--- src/rtl/load_store_unit.sv ---
// load_store_unit
//   Sequencer between the execute stage and mem_interface. Takes one load/store
//   request at a time, holds its operands on the mem_* outputs, drives rd/wr
//   until the bus grants the access, and returns data or a fault on the
//   response port.
//   Optional feature: define LSU_TIMEOUT_EN to bound the wait for a bus grant
//   (fault cause 2 after TIMEOUT_CYCLES ungranted ISSUE cycles).
module load_store_unit #(
  parameter int DATA_WIDTH     = 32,
  parameter int ADDR_WIDTH     = 32,
  parameter int TAG_WIDTH      = 5,
  parameter int TIMEOUT_CYCLES = 255
) (
  input  logic                  clk,
  input  logic                  rst,
  input  logic                  req_valid,
  output logic                  req_ready,
  input  logic                  req_write,
  input  logic [2:0]            req_funct3,
  input  logic [ADDR_WIDTH-1:0] req_addr,
  input  logic [DATA_WIDTH-1:0] req_wdata,
  input  logic [TAG_WIDTH-1:0]  req_tag,
  output logic                  resp_valid,
  input  logic                  resp_ready,
  output logic [DATA_WIDTH-1:0] resp_data,
  output logic [TAG_WIDTH-1:0]  resp_tag,
  output logic                  resp_fault,
  output logic [1:0]            resp_cause,
  input  logic                  bus_available,
  output logic [ADDR_WIDTH-1:0] mem_address,
  output logic [2:0]            mem_sign_size,
  output logic                  mem_rd,
  output logic                  mem_wr,
  output logic [DATA_WIDTH-1:0] mem_wdata,
  input  logic [DATA_WIDTH-1:0] mem_rdata,
  input  logic                  mem_malign,
  input  logic                  mem_complete_read,
  input  logic                  mem_complete_write
);

  typedef enum logic [1:0] {
    S_IDLE    = 2'd0,
    S_ISSUE   = 2'd1,
    S_WAIT_RD = 2'd2,
    S_RESP    = 2'd3
  } state_t;

  localparam logic [1:0] CAUSE_NONE   = 2'd0;
  localparam logic [1:0] CAUSE_MALIGN = 2'd1;

  state_t                r_state;
  logic                  r_write;
  logic [2:0]            r_funct3;
  logic [ADDR_WIDTH-1:0] r_addr;
  logic [DATA_WIDTH-1:0] r_wdata;
  logic [TAG_WIDTH-1:0]  r_tag;
  logic                  r_req_ready;
  logic                  r_mem_rd;
  logic                  r_mem_wr;
  logic                  r_resp_valid;
  logic                  r_resp_fault;
  logic [1:0]            r_resp_cause;
  logic [DATA_WIDTH-1:0] r_resp_data;

`ifdef LSU_TIMEOUT_EN
  localparam int CNT_W = $clog2(TIMEOUT_CYCLES + 1);
  localparam logic [1:0] CAUSE_TIMEOUT = 2'd2;

  logic [CNT_W-1:0] r_wait_cnt;
  logic             w_timeout;

  // The ungranted cycle that would bring the count to TIMEOUT_CYCLES is the last one waited
  assign w_timeout = (r_wait_cnt + CNT_W'(1)) == CNT_W'(TIMEOUT_CYCLES);
`else
  // Without the timeout the limit has no function; keep it referenced for lint
  logic w_unused_timeout;
  assign w_unused_timeout = (TIMEOUT_CYCLES != 0);
`endif

  // The memory-side operands always come from the latched request, so they stay
  // stable from acceptance until the LSU is idle again.
  assign mem_address   = r_addr;
  assign mem_sign_size = r_funct3;
  assign mem_wdata     = r_wdata;
  assign mem_rd        = r_mem_rd;
  assign mem_wr        = r_mem_wr;
  assign req_ready     = r_req_ready;
  assign resp_valid    = r_resp_valid;
  assign resp_data     = r_resp_data;
  assign resp_tag      = r_tag;
  assign resp_fault    = r_resp_fault;
  assign resp_cause    = r_resp_cause;

  // Transaction sequencer: state plus every registered output, one process
  always_ff @(posedge clk or posedge rst) begin
    // NOTE: the asynchronous reset clears every register here, including the
    // latched request fields, so rd/wr drop the moment rst rises.
    if (rst) begin
      r_state      <= S_IDLE;
      r_write      <= 1'b0;
      r_funct3     <= 3'd0;
      r_addr       <= '0;
      r_wdata      <= '0;
      r_tag        <= '0;
      r_req_ready  <= 1'b1;
      r_mem_rd     <= 1'b0;
      r_mem_wr     <= 1'b0;
      r_resp_valid <= 1'b0;
      r_resp_fault <= 1'b0;
      r_resp_cause <= CAUSE_NONE;
      r_resp_data  <= '0;
`ifdef LSU_TIMEOUT_EN
      r_wait_cnt   <= '0;
`endif
    end else begin
      // NOTE: non-blocking assignments throughout, so every branch below reads
      // the state as it was at the start of the cycle.
      case (r_state)
        S_IDLE: begin
          if (req_valid) begin
            r_write     <= req_write;
            r_funct3    <= req_funct3;
            r_addr      <= req_addr;
            r_wdata     <= req_wdata;
            r_tag       <= req_tag;
            r_req_ready <= 1'b0;
            r_mem_rd    <= !req_write;
            r_mem_wr    <= req_write;
`ifdef LSU_TIMEOUT_EN
            r_wait_cnt  <= '0;
`endif
            r_state     <= S_ISSUE;
          end
        end

        S_ISSUE: begin
          if (mem_malign) begin
            // Misalignment wins over a grant; the access never reaches the bus
            r_mem_rd     <= 1'b0;
            r_mem_wr     <= 1'b0;
            r_resp_valid <= 1'b1;
            r_resp_fault <= 1'b1;
            r_resp_cause <= CAUSE_MALIGN;
            r_resp_data  <= '0;
            r_state      <= S_RESP;
          end else if (bus_available && r_write) begin
            // Stores complete in the grant cycle
            r_mem_wr     <= 1'b0;
            r_resp_valid <= 1'b1;
            r_resp_fault <= 1'b0;
            r_resp_cause <= CAUSE_NONE;
            r_resp_data  <= '0;
            r_state      <= S_RESP;
          end else if (bus_available) begin
            // Drop rd immediately so the granted read is not issued twice
            r_mem_rd <= 1'b0;
            r_state  <= S_WAIT_RD;
          end
`ifdef LSU_TIMEOUT_EN
          else if (w_timeout) begin
            r_mem_rd     <= 1'b0;
            r_mem_wr     <= 1'b0;
            r_resp_valid <= 1'b1;
            r_resp_fault <= 1'b1;
            r_resp_cause <= CAUSE_TIMEOUT;
            r_resp_data  <= '0;
            r_state      <= S_RESP;
          end else begin
            r_wait_cnt <= r_wait_cnt + CNT_W'(1);
          end
`endif
        end

        S_WAIT_RD: begin
          if (mem_complete_read) begin
            r_resp_data  <= mem_rdata;
            r_resp_valid <= 1'b1;
            r_resp_fault <= 1'b0;
            r_resp_cause <= CAUSE_NONE;
            r_state      <= S_RESP;
          end
        end

        S_RESP: begin
          if (resp_ready) begin
            r_resp_valid <= 1'b0;
            r_resp_fault <= 1'b0;
            r_resp_cause <= CAUSE_NONE;
            r_resp_data  <= '0;
            r_req_ready  <= 1'b1;
            r_state      <= S_IDLE;
          end
        end

        default: r_state <= S_IDLE;
      endcase
    end
  end

  // A granted read must complete in the cycle after the grant
  a_read_completes : assert property (@(posedge clk) disable iff (rst)
    (r_state == S_WAIT_RD) |-> mem_complete_read);

  // A granted, aligned store must be acknowledged in its grant cycle
  a_write_completes : assert property (@(posedge clk) disable iff (rst)
    (r_state == S_ISSUE && r_write && bus_available && !mem_malign) |-> mem_complete_write);

endmodule

--- config.mk ---
export PLATFORM = ihp-sg13g2
export DESIGN_NAME = load_store_unit
export DESIGN_NICKNAME = d
export VERILOG_FILES = /design/src/rtl/load_store_unit.sv
export SDC_FILE = /design/constraint.sdc
export NUM_CORES = 1
export LEC_CHECK = 0
export BUFFER_PORTS_ARGS = -buffer_cell sg13g2_buf_2
export CORE_ASPECT_RATIO = 0.5
export CORE_MARGIN = 17
export CORE_UTILIZATION = 48
export CTS_CLUSTER_SIZE = 7
export DETAILED_ROUTE_END_ITERATION = 6
export MAX_ROUTING_LAYER = Metal4
export PLACE_DENSITY = 0.82
export SYNTH_ARGS = -nofsm -noshare
export SYNTH_HDL_FRONTEND = slang
export SYNTH_SLANG_ARGS = --single-unit
--- constraint.sdc ---
create_clock -name clk -period 2.8 [get_ports clk]
set_input_delay 0.42 -clock clk [delete_from_list [all_inputs] [get_ports clk]]
set_output_delay 0.42 -clock clk [all_outputs]
set_load 0.005 [all_outputs]
--- ihp-sg13g2_excerpts/config.mk ---
# Some lines of ihp-sg13g2/config.mk
# A value set with ?= is a default, which the design's own settings replace.
export DONT_USE_CELLS += \
sg13g2_lgcp_1 \
sg13g2_sighold \
sg13g2_slgcp_1 \
sg13g2_dfrbp_2
export IO_PLACER_V ?= Metal2
export IO_PLACER_H ?= Metal3
export MIN_ROUTING_LAYER    ?= Metal2
export MAX_ROUTING_LAYER    ?= Metal5
--- ihp-sg13g2_excerpts/tech.lef ---
# Some lines of ihp-sg13g2/lef/sg13g2_tech.lef
LAYER Metal2
  TYPE ROUTING ;
  DIRECTION VERTICAL ;
  PITCH 0.48 ;
  WIDTH 0.20 ;
END Metal2
LAYER Metal3
  TYPE ROUTING ;
  DIRECTION HORIZONTAL ;
  PITCH 0.42 ;
  WIDTH 0.20 ;
END Metal3
LAYER Metal4
  TYPE ROUTING ;
  DIRECTION VERTICAL ;
  PITCH 0.48 ;
  WIDTH 0.20 ;
END Metal4
LAYER Metal5
  TYPE ROUTING ;
  DIRECTION HORIZONTAL ;
  PITCH 0.42 ;
  WIDTH 0.20 ;
END Metal5
# Some lines of ihp-sg13g2/lef/sg13g2_stdcell.lef
SITE CoreSite
  CLASS CORE ;
  SIZE 0.48 BY 3.78 ;
END CoreSite
--- ihp-sg13g2_excerpts/setRC.tcl ---
# Some lines of ihp-sg13g2/setRC.tcl
# kohm/um and pF/um, for estimates until the routed wires are extracted.
set_layer_rc -layer Metal2 -resistance 2.53519E-03 -capacitance 1.69121E-04
set_layer_rc -layer Metal3 -resistance 1.54329E-03 -capacitance 1.82832E-04
set_layer_rc -layer Metal4 -resistance 6.31424E-04 -capacitance 1.66454E-04
set_layer_rc -layer Metal5 -resistance 6.84051E-04 -capacitance 8.57431E-05
set_wire_rc -signal -resistance 2.07259E-03 -capacitance 1.73072E-04
set_wire_rc -clock -resistance 2.48603E-03 -capacitance 1.44812E-04
--- ihp-sg13g2_excerpts/cells.lib ---
/* Parts of the Liberty data used for synthesis and timing (excerpt, values as in the source). It
   holds, for a selection of cell families, the type with the most total area after synthesis (run
   1). Some cells of the worst setup path after synthesis (run 1) are included. Some of that path's
   arcs have their delay table, in full. Of an arc's conditions, only those that set its delay on
   the path are kept. Other cells, attributes and tables are omitted. */
/* ihp-sg13g2/lib/sg13g2_stdcell_typ_1p20V_25C.lib */
library (sg13g2_stdcell_typ_1p20V_25C) {
  delay_model : table_lookup;
  capacitive_load_unit (1,pf);
  leakage_power_unit : "1pW";
  time_unit : "1ns";
  voltage_unit : "1V";
  nom_temperature : 25;
  nom_voltage : 1.2;
  operating_conditions (sg13g2_stdcell_typ_1p20V_25C) {
    process : 1;
    temperature : 25;
    voltage : 1.2;
  }
  lu_table_template (TIMING_DELAY_7x7ds1) {
    variable_1 : input_net_transition;
    variable_2 : total_output_net_capacitance;
  }
  cell (sg13g2_a21o_1) {
    area : 12.7008;
    cell_leakage_power : 158.296;
    pin (X) {
      direction : "output";
      function : "((A1*A2)+B1)";
      max_capacitance : 0.3;
    }
    pin (A1) {
      direction : "input";
      capacitance : 0.00271758;
    }
    pin (A2) {
      direction : "input";
      capacitance : 0.00280734;
    }
    pin (B1) {
      direction : "input";
      capacitance : 0.00263163;
    }
  }
  cell (sg13g2_and2_1) {
    area : 9.072;
    cell_leakage_power : 137.61;
    pin (X) {
      direction : "output";
      function : "(A*B)";
      max_capacitance : 0.3;
    }
    pin (A) {
      direction : "input";
      capacitance : 0.00254256;
    }
    pin (B) {
      direction : "input";
      capacitance : 0.00253612;
    }
  }
  cell (sg13g2_buf_8) {
    area : 23.5872;
    cell_leakage_power : 692.69;
    pin (X) {
      direction : "output";
      function : "A";
      max_capacitance : 2.4;
      timing () {
        related_pin : "A";
        timing_sense : positive_unate;
        timing_type : combinational;
        cell_rise (TIMING_DELAY_7x7ds1) {
          index_1 ("0.0186, 0.0966, 0.174, 0.3294, 0.6408, 1.263, 2.5074");
          index_2 ("0.001, 0.1872, 0.312, 0.5184, 0.864, 1.44, 2.4");
          values ( \
            "0.0558704, 0.128711, 0.172578, 0.244419, 0.365035, 0.565099, 0.898737", \
            "0.0936785, 0.167695, 0.211413, 0.283443, 0.403843, 0.604508, 0.938082", \
            "0.118276, 0.194256, 0.23788, 0.309986, 0.430223, 0.630608, 0.964049", \
            "0.153844, 0.234287, 0.277558, 0.348997, 0.468887, 0.668695, 1.00243", \
            "0.202884, 0.292883, 0.335451, 0.406911, 0.526009, 0.725633, 1.05896", \
            "0.269509, 0.377137, 0.419155, 0.489546, 0.608051, 0.806617, 1.13888", \
            "0.359444, 0.487487, 0.536873, 0.606497, 0.725066, 0.923544, 1.25452" \
          );
        }
      }
    }
    pin (A) {
      direction : "input";
      capacitance : 0.00856578;
    }
  }
  cell (sg13g2_dfrbpq_1) {
    area : 48.9888;
    cell_leakage_power : 510.516;
    pin (Q) {
      direction : "output";
      function : "IQ";
      max_capacitance : 0.3;
    }
    pin (CLK) {
      direction : "input";
      capacitance : 0.00276968;
    }
    pin (D) {
      direction : "input";
      capacitance : 0.00141962;
    }
    pin (RESET_B) {
      direction : "input";
      capacitance : 0.00508666;
    }
    ff (IQ,IQN) {
      clear : "RESET_B'";
      clocked_on : "CLK";
      next_state : "D";
    }
  }
  cell (sg13g2_inv_1) {
    area : 5.4432;
    pin (Y) {
      direction : "output";
      function : "!(A)";
      max_capacitance : 0.3;
      timing () {
        related_pin : "A";
        timing_sense : negative_unate;
        timing_type : combinational;
        cell_fall (TIMING_DELAY_7x7ds1) {
          index_1 ("0.0186, 0.0966, 0.174, 0.3294, 0.6408, 1.263, 2.5074");
          index_2 ("0.001, 0.0234, 0.039, 0.0648, 0.108, 0.18, 0.3");
          values ( \
            "0.0198838, 0.0721482, 0.106608, 0.163526, 0.258838, 0.417664, 0.68239", \
            "0.0396842, 0.11785, 0.155482, 0.21366, 0.309006, 0.467732, 0.732414", \
            "0.0504068, 0.151895, 0.196172, 0.259858, 0.357974, 0.517016, 0.781368", \
            "0.0639681, 0.20284, 0.259958, 0.33725, 0.447722, 0.613551, 0.87889", \
            "0.0825663, 0.278092, 0.355484, 0.457674, 0.59548, 0.788178, 1.07181", \
            "0.10692, 0.382434, 0.493138, 0.633677, 0.820791, 1.06594, 1.40599", \
            "0.138582, 0.518518, 0.678865, 0.883179, 1.1421, 1.4823, 1.92415" \
          );
        }
      }
    }
    pin (A) {
      direction : "input";
      capacitance : 0.00286745;
    }
  }
  cell (sg13g2_mux2_1) {
    area : 18.144;
    cell_leakage_power : 246.339;
    pin (X) {
      direction : "output";
      function : "(!S*A0)+(S*A1)";
      max_capacitance : 0.3;
      timing () {
        related_pin : "S";
        timing_sense : negative_unate;
        timing_type : combinational;
        when : "(A0 * !A1)";
        cell_fall (TIMING_DELAY_7x7ds1) {
          index_1 ("0.0186, 0.0966, 0.174, 0.3294, 0.6408, 1.263, 2.5074");
          index_2 ("0.001, 0.0234, 0.039, 0.0648, 0.108, 0.18, 0.3");
          values ( \
            "0.138607, 0.204684, 0.240811, 0.299048, 0.395457, 0.555442, 0.821987", \
            "0.171992, 0.237997, 0.274246, 0.332492, 0.428918, 0.58914, 0.855724", \
            "0.193266, 0.259153, 0.295551, 0.353757, 0.450214, 0.610351, 0.876965", \
            "0.223782, 0.289763, 0.326061, 0.384371, 0.480781, 0.640974, 0.90745", \
            "0.268417, 0.334422, 0.370815, 0.429111, 0.525507, 0.685743, 0.952196", \
            "0.330238, 0.396961, 0.433315, 0.491585, 0.588106, 0.748273, 1.01484", \
            "0.412935, 0.481315, 0.517845, 0.576458, 0.672935, 0.833431, 1.0999" \
          );
        }
      }
    }
    pin (A0) {
      direction : "input";
      capacitance : 0.00278055;
    }
    pin (A1) {
      direction : "input";
      capacitance : 0.00288461;
    }
    pin (S) {
      direction : "input";
      capacitance : 0.00505031;
    }
  }
}
## Yosys cells after proc, flatten, opt, wreduce, memory -nomap -nowiden

Index checks and enable logic that the tools add are counted.

| operators by class | value |
|---|---|
| equal/unequal tests | 10 |
| reductions and logical operators | 12 |
| multiplexer cells | 36 |

Operators by type and width:

| cell | number |
|---|---|
| $mux W32 | 4 |
| $pmux W32 S3 | 1 |
| $mux W2 | 9 |
| $mux W1 | 15 |
| $reduce_and A4 Y1 | 3 |
| $ne A3 B3 Y1 const B | 3 |
| $pmux W2 S4 | 1 |
| $ne A2 B2 Y1 const B | 3 |
| $pmux W1 S2 | 3 |
| $pmux W1 S3 | 2 |
| $pmux W2 S3 | 1 |
| $reduce_and A3 Y1 | 2 |
| $eq A2 B2 Y1 const B | 2 |
| $ne A4 B4 Y1 const B | 1 |
| $reduce_bool A2 Y1 | 2 |
| $reduce_bool A3 Y1 | 1 |
| $eq A2 B1 Y1 const B | 1 |
| $logic_not A2 Y1 | 1 |
| $reduce_and A2 Y1 | 1 |
| $logic_and A1 B1 Y1 | 1 |
| $logic_not A1 Y1 | 1 |

| storage, ports and cells | value |
|---|---|
| bits in registers | 114 |
| output and inout bits | 111 |
| logic and storage cells | 71 |
| input port bits | 113 |

## Longest topological paths before layout

Gate-level depths: netlist (run 1).

| depth | value |
|---|---|
| depth in word-level cells | 4 |
| gate-level depth with buffers | 7 |
| mapped depth without buffers | 4 |

## Least setup slack after synthesis (run 1)

OpenSTA, ideal clock, no wires.

| timing path | value |
|---|---|
| kind | input port to flip-flop |
| start | input port req_valid |
| end | register r_addr[0] (netlist: mem_address[0]) |
| setup slack | 1.720 ns |
| library setup time | 0.122 ns |
| stages on the path | 5 |
| arrival | 0.959 ns |
| path buffers | 2 |
| required time | 2.678 ns |
| cell sequence | inv_1 nor3_2 buf_4 buf_8 mux2_1 |

| between the ends | value |
|---|---|
| word-level cells in the longest chain between the ends | 1 |

RTL lines:

| what | RTL line | source |
|---|---|---|
| start: declaration | 16 | `input logic req_valid,` |
| $reduce_and A2 Y1 (no line) | - |  |
| end signal: assignment | 123 | `r_addr <= req_addr;` |
| end: declaration | 54 | `logic [ADDR_WIDTH-1:0] r_addr;` |

Every way passes these cells.
A chain may end at the register's enable or synchronous reset.

## Final worst setup path (run 1)

| timing path | value |
|---|---|
| start | register r_state[1] |
| end | register r_resp_data[10] (netlist: resp_data[10]) |

| between the ends | value |
|---|---|
| word-level cells in the longest chain between the ends | 3 |
| elaborated cells between the ends (all ways) | 9 |
| those cells by class | eq/ne: 6; mux: 1; reduce/logical: 2 |

RTL lines:

| what | RTL line | source |
|---|---|---|
| start: declaration | 51 | `state_t r_state;` |
| start signal: assignment | 99 | `r_state <= S_IDLE;` |
| start signal: assignment | 132 | `r_state <= S_ISSUE;` |
| start signal: assignment | 145 | `r_state <= S_RESP;` |
| $eq A2 B1 Y1 / $eq A2 B2 Y1 (equally long branches) | 118 | `case (r_state)` |
| $ne A3 B3 Y1 (no line) (tied with other cells) | - |  |
| $reduce_and A4 Y1 (no line) | - |  |
| end signal: assignment | 176 | `r_resp_data <= mem_rdata;` |
| end: declaration | 63 | `logic [DATA_WIDTH-1:0] r_resp_data;` |

Parallel ways exist; a longest one is shown, timed or not.

## Use of the excerpt's cells after synthesis (run 1)

Cells by type:

| cell | number | total area (µm²) |
|---|---|---|
| dfrbpq_1 | 112 | 5486.7 |
| mux2_1 | 74 | 1342.7 |
| a21o_1 | 33 | 419.1 |
| and2_1 | 32 | 290.3 |
| buf_8 | 11 | 259.5 |
| inv_1 | 7 | 38.1 |
| other types (15) | 40 | 380.9 |
| all cells | 309 | 8217.3 |

## Worst setup path after synthesis (run 1), arc by arc

OpenSTA, ideal clock, no wires.

| launch | value |
|---|---|
| kind | input port to flip-flop |
| arrival at the input port | 0.4200 ns |

Arcs:

| cell | pins | transitions | input transition (ns) | load (pF) | arc delay (ns) | arrival at the output (ns) |
|---|---|---|---|---|---|---|
| inv_1 | A to Y | rise to fall | 0.0000 | 0.0176 | 0.0494 | 0.4694 |
| nor3_2 | C to Y | fall to rise | 0.0551 | 0.0039 | 0.0703 | 0.5397 |
| buf_4 | A to X | rise to rise | 0.0665 | 0.0762 | 0.1585 | 0.6982 |
| buf_8 | A to X | rise to rise | 0.0912 | 0.0510 | 0.1109 | 0.8091 |
| mux2_1 | S to X | rise to fall | 0.0413 | 0.0014 | 0.1496 | 0.9587 |

| at the end point | value |
|---|---|
| arrival | 0.9587 ns |
| required time | 2.6783 ns |
| setup slack | 1.7196 ns |

==> results of run 1 <==
per-layer routing:
metal   global-route usage, %  vias up  part of all wire [%]
Metal5                      -        -                     0
Metal4                  0.131        0                   2.0
Metal3                   10.1       49                    33
Metal2                   24.9     1478                    65
Metal1                      -     1669                     -
path summary, 6_finish.rpt:
| kind | from | end |
|---|---|---|
| max | r_state[1] | resp_data[10] |
| min | resp_data[16] | resp_data[16] |
| max reg2reg | r_state[1] | resp_data[10] |
| min reg2reg | resp_data[16] | resp_data[16] |
| max in group asynchronous | rst | mem_wdata[0] |
| min in group asynchronous | rst | mem_wdata[20] |
registers in the layout (all words and copies together) (netlist names):
name / flops
mem_address: 32
mem_wdata: 32
resp_data: 32
resp_tag: 5
mem_sign_size: 3
r_state: 2
mem_rd: 1
mem_wr: 1
r_write: 1
req_ready: 1
resp_cause: 1
resp_valid: 1
power by group through the flow:
stage | logic (uW) | registers (uW) | clock network (uW)
after floorplan | 776 | 3440 | 0
after global placement | 1440 | 3440 | 0
after detailed placement | 1460 | 3460 | 0
after CTS | 1470 | 3450 | 1290
after global routing | 1570 | 3500 | 1350
final | 1440 | 3440 | 1270
logic make-up after synthesis:
| family | after synthesis | share of synthesized area [%] |
|---|---|---|
| DFF | 112 | 66.8 |
| muxes | 74 | 16.3 |
| AOI/OAI and AO/OA | 50 | 7.06 |
| and+or+nand+nor | 46 | 5.12 |
| buffers and inverters | 26 | 4.61 |
| other | 1 | 0.0883 |
final cells by class:
class                      count  area (sq um)  area share (%)
inverter                       7          38.1           0.349
tie                            1          7.26          0.0664
clock buffer                  17           749            6.86
multi-input combinational    170          2340            21.5
timing repair buffer         261          2300            21.0
sequential                   112          5490            50.2
worst max-delay path: stages, from the launching register on:
cell and delay [ns]:
dfrbpq_1 0.18, buf_1 0.15, nand2_2 0.07, nor2_2 0.07, o21ai_1 0.31, buf_1 0.22, buf_2 0.15, buf_1 0.18
a21o_1 0.16
layout by cell type (no fill, tap or decap), types with 2 or more instances in the layout:
master | netlist | routed
nand2_1 | 3 | 3
o21ai_1 | 10 | 10
mux2_1 | 74 | 74
buf_2 | 1 | 222
buf_1 | 4 | 39
nor2_1 | 3 | 3
nor2b_1 | 2 | 2
a22oi_1 | 4 | 4
and2_1 | 32 | 32
dfrbpq_1 | 112 | 112
a21oi_1 | 3 | 3
buf_16 | 0 | 16
nand2b_1 | 2 | 2
a21o_1 | 33 | 33
inv_1 | 7 | 7
through the flow:
| step | hold slack (ns) | area (sq um) | total power [uW] | std cells | util [%] |
|---|---|---|---|---|---|
| after floorplan | 0.281 | 8220 | 4220 | 309 | - |
| after global placement | 0.296 | 10200 | 4880 | 551 | 63.5 |
| after detailed placement | 0.292 | 10200 | 4930 | 551 | 63.5 |
| after CTS | 0.299 | 10900 | 6210 | 568 | 68.2 |
| after global routing | 0.296 | 10900 | 6420 | 568 | 68.2 |
| final | 0.306 | 10900 | 6160 | 568 | 68.2 |
==> flow_summary_export.csv, run 1 <==
group,metric,value,unit
outcome,status,"finished, violations left",
outcome,violations,"fanout limit",
pwr,p_int,4920,uW
cts,numClockSinks,112,
synth,synth_seq_cells,112,
drt,antenna_left,0,
place,pre_cts_slack,1.03,ns
pwr,clockPowerShare,20.7,%
floorplan,start_util,51.3,%
worst_setup_path,end_kind,"flip-flop",
worst_setup_path,critPathMaxFanout,8,
drt,drc_errors,0,
global_route,grt_pass1_vias,3459,
pwr,p_comb_share,23.5,%
worst_setup_path,critPathKind,"reg -> reg",
drt,drtIter0Drc,220,
cts,clk_pin_slew,0.03,ns
synth,synth_common_cells,"112 x dfrbpq_1, 74 x mux2_1, 33 x a21o_1",
final_layout,diodes,0,
synth,syn_nets,422,
final_layout,area_growth,32.9,%
cts,clkLatencyLatePin,0.29,ns
cts,cts_root_buffer,"buf_8",
synth,avgSynthCellArea,26.6,sq um
pwr,irDropWorstVdd,7150,uV
sta,hold_violations,0,
sta,slew_viol_final,0,
sta,min_period_over_period,57.8,%
cts,clockBufferDepth,2,
drt,wl_metal3,5900,um
sta,period_minus_slack,1.62,ns
synth,synth_flop_cell,"dfrbpq_1",
cts,cts_buffers,17,
sta,setup_violations,0,
pwr,seqPwrFrac,55.9,%
place,io_buffers,221,
sta,fin_skew,0.00336,ns
cts,hold_buffers,0,
pwr,power_density,564,nW/um^2
synth,synth.distinct_cells,21,
worst_setup_path,arrival,1.79,ns
run,drv_cap,0,
synth,syn_area,8220,sq um
sta,fin_ws,1.18,ns
drt,drt-pass1-iter-count,4,
synth,synth_area_leaders,"dfrbpq_1 67%, mux2_1 16%, a21o_1 5.1%, and2_1 3.5%, buf_8 3.2%",
place,hpwlAfterDp,14800,um
sta,drv_fanout,1,
synth,synth_top_area_share,66.8,%
cts,cts_tree,"done",
final_layout,fillers,686,
sta,worst_pin_slew,0.355,ns
sta,slew_headroom,85.8,%
global_route,grt_max_degree,17,
synth,yosysTopAreaCell,"dfrbpq_1",
synth,synthCells,309,
drt,wl_per_cell,31.3,um
sta,setup-tns-final,0,ns
place,gp_congestion,0.699,
floorplan,dieArea,27700,sq um
global_route,antenna_found_initial,0,
drt,dr_total_vias,3196,
worst_setup_path,required,2.97,ns
drt,via_per_inst,5.63,
synth,yosysSeqAreaShare,66.8,%
cts,ctsHtreeMaxLevel,4,
floorplan,die_w,219,um
drt,route.metal4.wl,361,um
worst_setup_path,rrSetupSlack,1.18,ns
sta,clock.fmax,0.618,GHz
global_route,grt_first_pass_wirelength,25800,um
worst_setup_path,reg2reg_depth,8,
final_layout,nets,683,
min_path,holdPathStages,1,
drt,wl,17800,um
global_route,track_usage,11.6,%
floorplan,rows,23,
pwr,p_switching,1230,uW
min_path,hold_class,"reg -> reg",
pwr,p_sw_share,20.0,%
global_route,grt_overflow_total,0,
cts,cts_resized,0,
drt,metal2_length,11500,um
cts,postCtsSetupRepairBufs,0,
synth,yosysMostFrequentCell,"dfrbpq_1",
floorplan,coreArea,16000,sq um
pwr,p_leak,0.419,uW
final_layout,drive_gt1_share,42.6,%
worst_setup_path,startpoint_type,"flip-flop",
floorplan,io_pins,224,
synth,yosys_warnings,1,
sta,grt_setup_unrepaired,"false",
floorplan,n_tap_cell,0,
floorplan,die_h,127,um
No activity file was read; power rests on OpenSTA's default activity.
==> run 2: changes to the inputs <==
==> constraint.sdc (replaced) <==
create_clock -name clk -period 1.5 [get_ports clk]
set_input_delay 0.225 -clock clk [delete_from_list [all_inputs] [get_ports clk]]
set_output_delay 0.225 -clock clk [all_outputs]
set_load 0.005 [all_outputs]
==> flow_summary_export.csv, run 2 (synthesis results as in run 1) <==
group,metric,value,unit
worst_setup_path,worst_r2r_startpoint,"r_state[1]",
place,io_buffers,221,
sta,grt_setup_unrepaired,"false",
floorplan,n_tap_cell,0,
final_layout,fillers,699,
drt,drtIter0Drc,245,
final_layout,multiInputGateArea,2340,sq um
final_layout,seq_area,5490,sq um
sta,holdWs,0.121,ns
sta,setup_violations,0,
cts,postCtsSetupRepairBufs,0,
final_layout,final_cell_mix,"227 x buf_2, 112 x dfrbpq_1, 74 x mux2_1, 36 x buf_1, 33 x a21o_1",
drt,wl_metal3,6440,um
min_path,worstHoldEndpoint,"mem_wdata[20]",
worst_setup_path,critPathSlowestCell,"dfrbpq_1",
global_route,grt_max_degree,17,
worst_setup_path,end_kind,"flip-flop",
floorplan,die_h,127,um
sta,fin_skew,0.00422,ns
worst_setup_path,crit_top_cell,"buf_1",
sta,slew_viol_final,0,
worst_setup_path,path_cells,"nand2_2, nor2_2, o21ai_1, buf_1, buf_1, a21o_1",
pwr,irDropWorstVdd,12000,uV
floorplan,start_util,51.3,%
cts,clk_pin_slew,0.03,ns
min_path,holdPathStages,2,
cts,clkLatencyLatePin,0.29,ns
sta,period_minus_slack,1.24,ns
min_path,worstHoldStart,"req_wdata[20]",
global_route,grt_first_pass_wirelength,27200,um
floorplan,dieArea,27700,sq um
drt,dr_total_vias,3237,
drt,antenna_left,0,
final_layout,area_growth,34.9,%
final_layout,final_common_cell,"buf_2",
worst_setup_path,reg2reg_to,"resp_data[30]",
cts,cts_root_buffer,"buf_8",
worst_setup_path,reg2reg_depth,6,
pwr,p_leak,0.406,uW
worst_setup_path,startpoint_type,"flip-flop",
cts,cts_resized,0,
floorplan,coreArea,16000,sq um
floorplan,die_w,219,um
outcome,status,"finished, violations left",
worst_setup_path,rrSetupSlack,0.26,ns
cts,cts_tree,"done",
run,drv_cap,0,
sta,slew_headroom,87.6,%
global_route,antenna_found_initial,0,
final_layout,diodes,0,
worst_setup_path,critPathMaxFanout,8,
outcome,violations,"fanout limit",
drt,wl_per_cell,32.1,um
global_route,grt_pass1_vias,3587,
sta,hold_violations,0,
sta,min_period_over_period,82.6,%
sta,drv_fanout,1,
final_layout,drive_gt1_share,44.3,%
cts,numClockSinks,112,
drt,via_per_inst,5.60,
drt,metal2_length,11900,um
cts,cts_buffers,17,
place,hpwlAfterDp,15300,um
sta,clock.fmax,0.807,GHz
floorplan,rows,23,
floorplan,io_pins,224,
sta,setup-tns-final,0,ns
worst_setup_path,arrival,1.41,ns
drt,wl,18600,um
pwr,power_density,1050,nW/um^2
sta,worst_pin_slew,0.311,ns
min_path,hold_class,"in -> reg",
cts,ctsHtreeMaxLevel,4,
worst_setup_path,cpPeakStageDelay,0.28,ns
drt,drc_errors,0,
cts,clockBufferDepth,2,
drt,route.metal4.wl,252,um
place,gp_congestion,0.698,
cts,hold_buffers,0,
global_route,track_usage,12.2,%
drt,drt-pass1-iter-count,4,
worst_setup_path,required,1.67,ns
worst_setup_path,critPathKind,"reg -> reg",
global_route,grt_overflow_total,0,
final_layout,nets,693,
run 2: worst max-delay path, delay by kind of cell, from the launching register on:
| kind | cells | cell delay, ns |
|---|---|---|
| flops | 1 | 0.28 |
| simple gates | 2 | 0.27 |
| buf+inv | 2 | 0.31 |
| compound gates | 2 | 0.27 |
run 2: through the flow:
step	total power, uW	area [sq um]	utilization, %	worst slack [ns]	std cells
global placement	9160	10300	64.4	0.260	560
finish	11600	11100	69.2	0.261	578
detailed placement	9280	10300	64.5	0.246	561
CTS	11700	11100	69.2	0.265	578
floorplan	7850	8220	-	0.0859	309
global route	12100	11100	69.2	0.121	578
run 2: layout make-up:
cell class / count / share of cell area [%]
flip-flops and latches: 112 / 49.5
repair buffers: 271 / 22.2
multi-input cells: 170 / 21.2
clock buffers: 17 / 6.76
inverters: 7 / 0.360
tie cells: 1 / 0.0655
run 2: metal layers:
layer	vias to the layer above	track usage (%)	part of all wire, %
Metal3	43	11.4	35
Metal5	-	-	0
Metal4	0	0	1.4
Metal2	1497	25.5	64
Metal1	1697	-	-
run 2: worst max path at each step:
stage	from	endpoint	cells past startpoint
after floorplan	rst	mem_address[0]	1
after global placement	req_valid	resp_tag[4]	6
after detailed placement	req_valid	mem_address[3]	6
after CTS	r_state[1]	resp_data[18]	6
after global routing	r_state[1]	resp_data[15]	6
final	r_state[1]	resp_data[30]	6
run 2: where the power goes:
group / internal [uW] / switching [uW] / total, uW
clock network: 1590 / 790 / 2380
logic: 1670 / 1100 / 2770
registers: 5970 / 480 / 6450
==> run 3: changes to the inputs <==
==> constraint.sdc (replaced) <==
create_clock -name clk -period 1.19 [get_ports clk]
set_input_delay 0.1785 -clock clk [delete_from_list [all_inputs] [get_ports clk]]
set_output_delay 0.1785 -clock clk [all_outputs]
set_load 0.005 [all_outputs]
==> flow_summary_export.csv, run 3 (synthesis results as in run 1) <==
group,metric,value,unit
outcome,status,"finished, violations left",
outcome,violations,"fanout limit",
min_path,holdPathStages,2,
sta,worst_pin_slew,0.222,ns
final_layout,fillers,675,
cts,clk_pin_slew,0.03,ns
worst_setup_path,reg2reg_depth,6,
min_path,worstHoldStart,"req_addr[30]",
sta,grt_setup_unrepaired,"false",
sta,setup_violations,0,
floorplan,n_tap_cell,0,
cts,clockBufferDepth,2,
cts,ctsHtreeMaxLevel,4,
pwr,irDropWorstVdd,14900,uV
sta,clock.fmax,0.889,GHz
sta,slew_headroom,91.1,%
drt,drtIter0Drc,202,
global_route,grt_pass1_vias,3576,
worst_setup_path,startpoint,"r_state[1]",
global_route,antenna_found_initial,0,
cts,cts_buffers,17,
sta,setup-tns-final,0,ns
sta,period_minus_slack,1.13,ns
min_path,hold_class,"in -> reg",
pwr,p_int,11700,uW
place,hpwlAfterDp,14900,um
floorplan,rows,23,
pwr,p_comb_share,24.0,%
pwr,clockPowerShare,20.6,%
run,drv_cap,0,
drt,drt-pass1-iter-count,4,
final_layout,final_cells,582,
pwr,seqPwrFrac,55.4,%
floorplan,die_w,219,um
place,io_buffers,221,
final_layout,multiInputGateArea,2340,sq um
floorplan,dieArea,27700,sq um
drt,dr_total_vias,3311,
final_layout,final_cell_mix,"232 x buf_2, 112 x dfrbpq_1, 74 x mux2_1, 35 x buf_1, 33 x a21o_1",
drt,antenna_left,0,
global_route,grt_overflow_total,0,
cts,hold_buffers,0,
sta,hold_violations,0,
drt,wl_per_cell,31.3,um
final_layout,nets,697,
global_route,track_usage,12.1,%
drt,wl,18200,um
final_layout,area_growth,35.7,%
global_route,grt_first_pass_wirelength,27100,um
drt,drc_errors,0,
sta,fin_skew,0.00365,ns
worst_setup_path,required,1.36,ns
floorplan,start_util,51.3,%
place,place_inst,565,
pwr,p_sw_share,20.2,%
final_layout,seq_area,5490,sq um
global_route,metal2_usage,25.7,%
pwr,fin_total_pwr,14700,uW
cts,cts_tree,"done",
worst_setup_path,startpoint_type,"flip-flop",
final_layout,diodes,0,
sta,slew_viol_final,0,
pwr,power_density,1310,nW/um^2
cts,numClockSinks,112,
floorplan,io_pins,224,
worst_setup_path,critPathMaxFanout,8,
sta,min_period_over_period,94.6,%
worst_setup_path,end_kind,"flip-flop",
worst_setup_path,rrSetupSlack,0.06,ns
global_route,grt.busiest_layer,"Metal2",
worst_setup_path,worst_r2r_startpoint,"r_state[1]",
min_path,worstHoldEndpoint,"mem_address[30]",
cts,cts_root_buffer,"buf_8",
global_route,grt_max_degree,17,
global_route,use_metal3,11.1,%
floorplan,die_h,127,um
global_route,metal4_usage,0,%
worst_setup_path,critPathKind,"reg -> reg",
worst_setup_path,arrival,1.30,ns
worst_setup_path,reg2reg_to,"mem_address[24]",
final_layout,drive_gt1_share,44.8,%
place,gp_congestion,0.710,
pwr,p_switching,2960,uW
drt,via_per_inst,5.69,
sta,drv_fanout,1,
cts,clkLatencyLatePin,0.30,ns
final_layout,final_common_cell,"buf_2",
pwr,p_leak,0.408,uW
floorplan,coreArea,16000,sq um
run 3: repair_timing:
| action | CTS | global route |
|---|---|---|
| endpoints found under the setup margin | 0 | 11 |
| hold endpoints to repair | 0 | 0 |
| resized for setup | 0 | 4 |
| setup buffers | 0 | 0 |
run 3: power groups by stage:
stage               clock (uW)  combinational (uW)  sequential, uW
finish                    3020                3510            8120
CTS                       3060                3560            8140
floorplan                    0                1830            8070
global placement             0                3460            8120
detailed placement           0                3550            8170
global route              3190                3840            8270
run 3: area by class of cell:
type	instances	area share [%]
flip-flops and latches	112	49.2
repair buffers	275	22.6
multi-input cells	170	21.0
clock buffers	17	6.72
inverters	7	0.390
tie cells	1	0.0651
run 3: routing by layer:
| metal | vias to the layer above | wire, um |
|---|---|---|
| Metal5 | - | 0 |
| Metal4 | 0 | 369 |
| Metal3 | 55 | 6360 |
| Metal2 | 1551 | 11500 |
| Metal1 | 1705 | - |
run 3: critical path, stage by stage, from the launching register on:
cell,delay (ns)
dfrbpq_1,0.23
buf_4,0.11
nor3_2,0.13
buf_8,0.12
buf_8,0.08
buf_2,0.15
mux2_1,0.19
run 3: through the flow:
| stage | hold WS (ns) | cell area, sq um | setup WS (ns) | util (%) |
|---|---|---|---|---|
| after floorplan | 0.281 | 8220 | 0.307 | - |
| after global placement | 0.297 | 10400 | 0.0962 | 64.9 |
| after detailed placement | 0.300 | 10400 | 0.0579 | 64.9 |
| after CTS | 0.0557 | 11100 | 0.0520 | 69.5 |
| after global routing | 0.0512 | 11200 | 0.00342 | 69.6 |
| final | 0.0718 | 11200 | 0.0646 | 69.6 |
run 3: worst max path at each step:
stage / slack [ns] / endpoint / depth (start not counted)
after floorplan: 0.31 / mem_address[0] / 5
after global placement: 0.1 / mem_wdata[6] / 5
after detailed placement: 0.06 / resp_data[0] / 7
after CTS: 0.05 / mem_address[7] / 5
after global routing: 0.003 / mem_address[24] / 6
final: 0.06 / mem_address[24] / 6
